`src/rtl/mem_port_arbiter.sv`:
```
// Two-port (instruction fetch / data) arbiter and sequencer in front of a single-port Mem.
// Define MEM_ARB_RR_EN for round-robin tie-breaking; otherwise the D port has fixed priority.
module mem_port_arbiter #(
  parameter int ADDR_W = 10,
  parameter int DATA_W = 32
) (
  input  logic              clk,
  input  logic              clr,
  input  logic              i_req,
  input  logic [ADDR_W-1:0] i_addr,
  output logic              i_ack,
  output logic [DATA_W-1:0] i_rdata,
  input  logic              d_req,
  input  logic              d_we,
  input  logic [ADDR_W-1:0] d_addr,
  input  logic [DATA_W-1:0] d_wdata,
  output logic              d_ack,
  output logic [DATA_W-1:0] d_rdata,
  output logic [ADDR_W-1:0] mem_addr,
  output logic [DATA_W-1:0] mem_din,
  output logic              mem_sel,
  output logic              mem_ld,
  output logic              mem_str,
  input  logic [DATA_W-1:0] mem_dout,
  output logic              busy
);

  // Handshake: a port raises req and holds it (with stable address/data) until
  // its one-cycle ack; req still high during the ack cycle is a fresh request.
  typedef enum logic [1:0] {IDLE, ACCESS, WAIT} state_t;

  state_t state, next_state;
  logic   lat_d;
  logic   lat_we;
  logic   any_req;
  logic   grant_d;

  assign any_req = i_req | d_req;

`ifdef MEM_ARB_RR_EN
  // last_d = 1 means D was granted most recently; reset value lets I win the first tie.
  logic last_d;

  assign grant_d = d_req & (~i_req | ~last_d);

  always_ff @(posedge clk or negedge clr) begin
    if (!clr) begin
      last_d <= 1'b1;
    end else if (state == IDLE && any_req) begin
      last_d <= grant_d;
    end
  end
`else
  assign grant_d = d_req;
`endif

  always_ff @(posedge clk or negedge clr) begin
    if (!clr) begin
      state <= IDLE;
    end else begin
      state <= next_state;
    end
  end

  always_comb begin
    next_state = state;
    mem_sel    = 1'b0;
    mem_ld     = 1'b0;
    mem_str    = 1'b0;
    busy       = 1'b1;
    case (state)
      IDLE: begin
        busy = 1'b0;
        if (any_req) next_state = ACCESS;
      end
      ACCESS: begin
        mem_sel    = 1'b1;
        mem_ld     = ~lat_we;
        mem_str    = lat_we;
        next_state = WAIT;
      end
      WAIT: begin
        next_state = IDLE;
      end
      default: begin
        next_state = IDLE;
      end
    endcase
  end

  // Latched request, Mem address/data registers, read data capture and acks.
  always_ff @(posedge clk or negedge clr) begin
    if (!clr) begin
      lat_d    <= 1'b0;
      lat_we   <= 1'b0;
      mem_addr <= '0;
      mem_din  <= '0;
      i_ack    <= 1'b0;
      d_ack    <= 1'b0;
      i_rdata  <= '0;
      d_rdata  <= '0;
    end else begin
      i_ack <= 1'b0;
      d_ack <= 1'b0;
      if (state == IDLE && any_req) begin
        lat_d    <= grant_d;
        lat_we   <= grant_d & d_we;
        mem_addr <= grant_d ? d_addr : i_addr;
        if (grant_d) mem_din <= d_wdata;
      end
      if (state == WAIT) begin
        if (lat_d) begin
          d_ack <= 1'b1;
          if (!lat_we) d_rdata <= mem_dout;
        end else begin
          i_ack   <= 1'b1;
          i_rdata <= mem_dout;
        end
      end
    end
  end

endmodule

```
`config.mk`:
```
export PLATFORM = asap7
export DESIGN_NAME = mem_port_arbiter
export DESIGN_NICKNAME = d
export VERILOG_FILES = /design/src/rtl/mem_port_arbiter.sv
export SDC_FILE = /design/constraint.sdc
export NUM_CORES = 1
export LEC_CHECK = 0
export BUFFER_PORTS_ARGS = -buffer_cell BUFx2_ASAP7_75t_R
export CORE_AREA = 1 1 14.6 11.4
export CORNER = BC
export DETAILED_ROUTE_END_ITERATION = 8
export DIE_AREA = 0 0 15.6 12.4
export GPL_TIMING_DRIVEN = 0
export PLACE_DENSITY_LB_ADDON = 0.12
export SKIP_LAST_GASP = 1
export SYNTH_ARGS = -nofsm -noshare
export SYNTH_HDL_FRONTEND = slang
export SYNTH_SLANG_ARGS = --single-unit
```
`constraint.sdc`:
```
# times in ps, capacitances in fF
create_clock -name clk -period 420 [get_ports clk]
set_input_delay 21 -clock clk [delete_from_list [all_inputs] [get_ports clk]]
set_output_delay 21 -clock clk [all_outputs]
set_load 1 [all_outputs]
```
==> flow_summary.json <==
{
  "grt_pass1_vias": 6376,
  "final_core_util": 0.7747,
  "numCtsBuffers": 9,
  "p_int_mw": 1.275,
  "tns_ps": 0,
  "start_kind": "flop",
  "wl_per_cell_microns": 1.786,
  "drt_first_iter_violations": 211,
  "clock_path_buffers": 2,
  "wl_mm": 1.868,
  "stdcell_area_sq_um": 107.7,
  "crit_fanout": 10,
  "path_cells": "BUFx2 > AND3x1 > BUFx2",
  "area_delta_synth_final_pct": 44.97,
  "core_sq_um": 139.1,
  "dp_worst_setup_slack_ps": 257.0,
  "rsz0062_at_grt": "no",
  "start_util": 0.5344,
  "synth-seq-cells": 112,
  "tightest_slew_ps": 109.9,
  "status": "completed",
  "path_clk_slew_ps": 26,
  "p_sw_mw": 0.7563,
  "netlist_area_sq_um": 74.31,
  "ys_seq_area_frac": 0.5713,
  "crit_path_max_incr_delay_ps": 60,
  "swShare": 0.3724,
  "dp_hpwl_mm": 1.365,
  "peakVddDrop_uv": 5342,
  "pwr-share-comb": 0.508,
  "routed_via_density": 6.220,
  "clock_latency_ps": 50,
  "grt_start_max_net_pins": 42,
  "seqPwrFrac": 0.373,
  "postCtsSetupBuffers": 0,
  "via_count": 6506,
  "cpMostUsedCell": "BUFx2",
  "arrival_ps": 178,
  "drv_slew": 0,
  "syn_inst": 516,
  "p_leak_nw": 48.30,
  "worst_setup_path_end_kind": "primary output",
  "post-route-period-util": 0.4743,
  "ctsRootBufferMaster": "BUFx4",
  "maxSlewHeadroom": 0.6566,
  "antenna_left": 0,
  "crit_family": "flip-flops",
  "cp_data_required_time_ps": 399,
  "hp-class": "in2reg",
  "cts_tree": "done",
  "dieHeight_microns": 12.40,
  "post_dp_cell_area_sq_um": 96.62,
  "placementRows": 38,
  "postLayoutSetupSlackWorst_ps": 220.8,
  "hold_viol": 0,
  "path_buf_inv": 2,
  "drc_errors": 0,
  "fillers": 696,
  "ys_types": 21,
  "grt_pass1_wl_mm": 3.021,
  "die-width_microns": 15.60,
  "syn_avg_cell_area_sq_um": 0.1440,
  "skew_ps": 3.728,
  "place.port_buffers": 200,
  "maxCapViolCount": 0,
  "max_freq_mhz": 5019,
  "grt_usage": 0.1208,
  "post-route-min-period_ps": 199.2,
  "ys_warn_count": 1,
  "total_power_mw": 2.031,
  "htreeDepth": 3,
  "worstSetupPathType": "reg2out",
  "grt.overflow.total": 0,
  "power_frac_clock": 0.120,
  "die_area_sq_um": 193.4,
  "finalSetupViolCount": 0,
  "io_pins": 201,
  "cpMaxStageDelayCell": "DFFASRHQNx1",
  "gp_congestion": 0.5777,
  "drive_gt1_frac": 0.4134,
  "cts_resized": 0,
  "fin_nets": 1054,
  "powerDensity_mw_per_mm2": 18850,
  "clock-sinks": 112,
  "antennaDiodeCount": 0,
  "drtPass1Iterations": 4
}
==> logic make-up after synthesis <==
| kind of cell | Yosys count | share of synthesized area |
|---|---|---|
| other cells | 1 | 0.0005886 |
| simple gates | 115 | 0.1552 |
| buf+inv | 169 | 0.1234 |
| flops | 112 | 0.5713 |
| compound gates | 119 | 0.1495 |
==> repair_timing <==
action                                  CTS  global route
endpoints found under the setup margin    0             0
hold buffers                            125             0
endpoints found under the hold margin   141             0
==> worst register-to-register path, delay by kind of cell, from the launching register on <==
| kind | cells | stage delay (ps) |
|---|---|---|
| buffers and inverters | 4 | 57 |
| AO/OA/AOI/OAI | 3 | 45 |
| AND/OR/NAND/NOR | 1 | 17 |
| flip-flops | 1 | 45 |
==> final timing paths <==
kind / start / end / slack, ps / depth (start not counted)
setup / recovery: lat_we / mem_ld / 221 / 3
hold / removal: mem_dout[13] / i_rdata[13] / 2 / 4
setup reg to reg: state[1] / mem_addr[1] / 242 / 8
hold reg to reg: mem_addr[1] / mem_addr[1] / 40 / 1
max in group asynchronous: clr / mem_addr[1] / 352 / 6
min in group asynchronous: clr / mem_din[10] / 11 / 5
==> state kept, by name, indices dropped and copies added (netlist names) <==
register,flops
d_rdata,32
i_rdata,32
mem_din,32
mem_addr,10
state,2
d_ack,1
i_ack,1
lat_d,1
lat_we,1
==> cell type report <==
type                            count  area, sq um  area share
Tie cell                          112        4.899     0.04547
Inverter                          127        5.599     0.05197
Multi-Input combinational cell    234        22.64      0.2102
Clock buffer                       12        1.618     0.01502
Sequential cell                   112        42.46      0.3941
Tap cell                           76        2.216     0.02057
Clock inverter                      4       0.3791    0.003519
Timing Repair Buffer              327        24.35      0.2260
Buffer                             42        3.572     0.03316
==> stage by stage <==
step | std cells | hold WS (ps)
6_report | 1046 | 2.496
5_1_grt | 1046 | 0.6539
3_3_place_gp | 903 | 35.76
2_1_floorplan | 627 | 4.097
4_1_cts | 1046 | 2.597
3_5_place_dp | 905 | 32.34
==> Yosys cell counts (all sizes together) <==
cell / n / area (sq um)
BUF: 42 / 3.572
OR4: 1 / 0.1021
AO32: 1 / 0.1166
AND2: 3 / 0.3208
AOI21: 12 / 1.400
INV: 127 / 5.599
AND3: 4 / 0.3499
TIEHI: 1 / 0.04374
DFFASRHQN: 112 / 42.46
AO21: 95 / 8.311
OR3: 1 / 0.08748
OA211: 10 / 1.166
AND5: 32 / 3.732
AND4: 32 / 3.266
NOR2: 32 / 2.799
NAND2: 10 / 0.8748
OAI21: 1 / 0.1166
==> metal layers <==
metal | up-vias | track usage | wire [microns]
M7 | - | 0 | 0
M6 | 0 | 0 | 0
M5 | 2 | 0.03587 | 102
M4 | 129 | 0.05876 | 250
M3 | 543 | 0.2450 | 885
M2 | 3367 | 0.2576 | 629
M1 | 2465 | - | -
==> cells in the final DEF, fill, tap and decap left out <==
cell type and n:
BUFx2 351, INVx1 124, DFFASRHQNx1 112, TIEHIx1 112, AO21x1 95, AND4x1 32, AND5x1 32, NOR2x1 32
AOI21x1 12, BUFx3 11, NAND2x1 10, OA211x2 10, BUFx4 9, BUFx6f 5, AND3x1 4, INVx2 3
BUFx12 3, AND2x2 2, INVx5 2, INVx4 2, BUFx16f 2, AND2x4 1, OR3x1 1, OR4x1 1
OAI21x1 1, AO32x1 1
==> power by group through the flow <==
stage	Clock (mW)	Combinational (mW)	Sequential, mW
final	0.243	1.03	0.757
after global routing	0.255	1.08	0.768
after CTS	0.244	1.03	0.757
after detailed placement	0	0.985	0.769
after global placement	0	0.970	0.769
after floorplan	0	0.669	0.758
(Power assumes the default switching activity.)
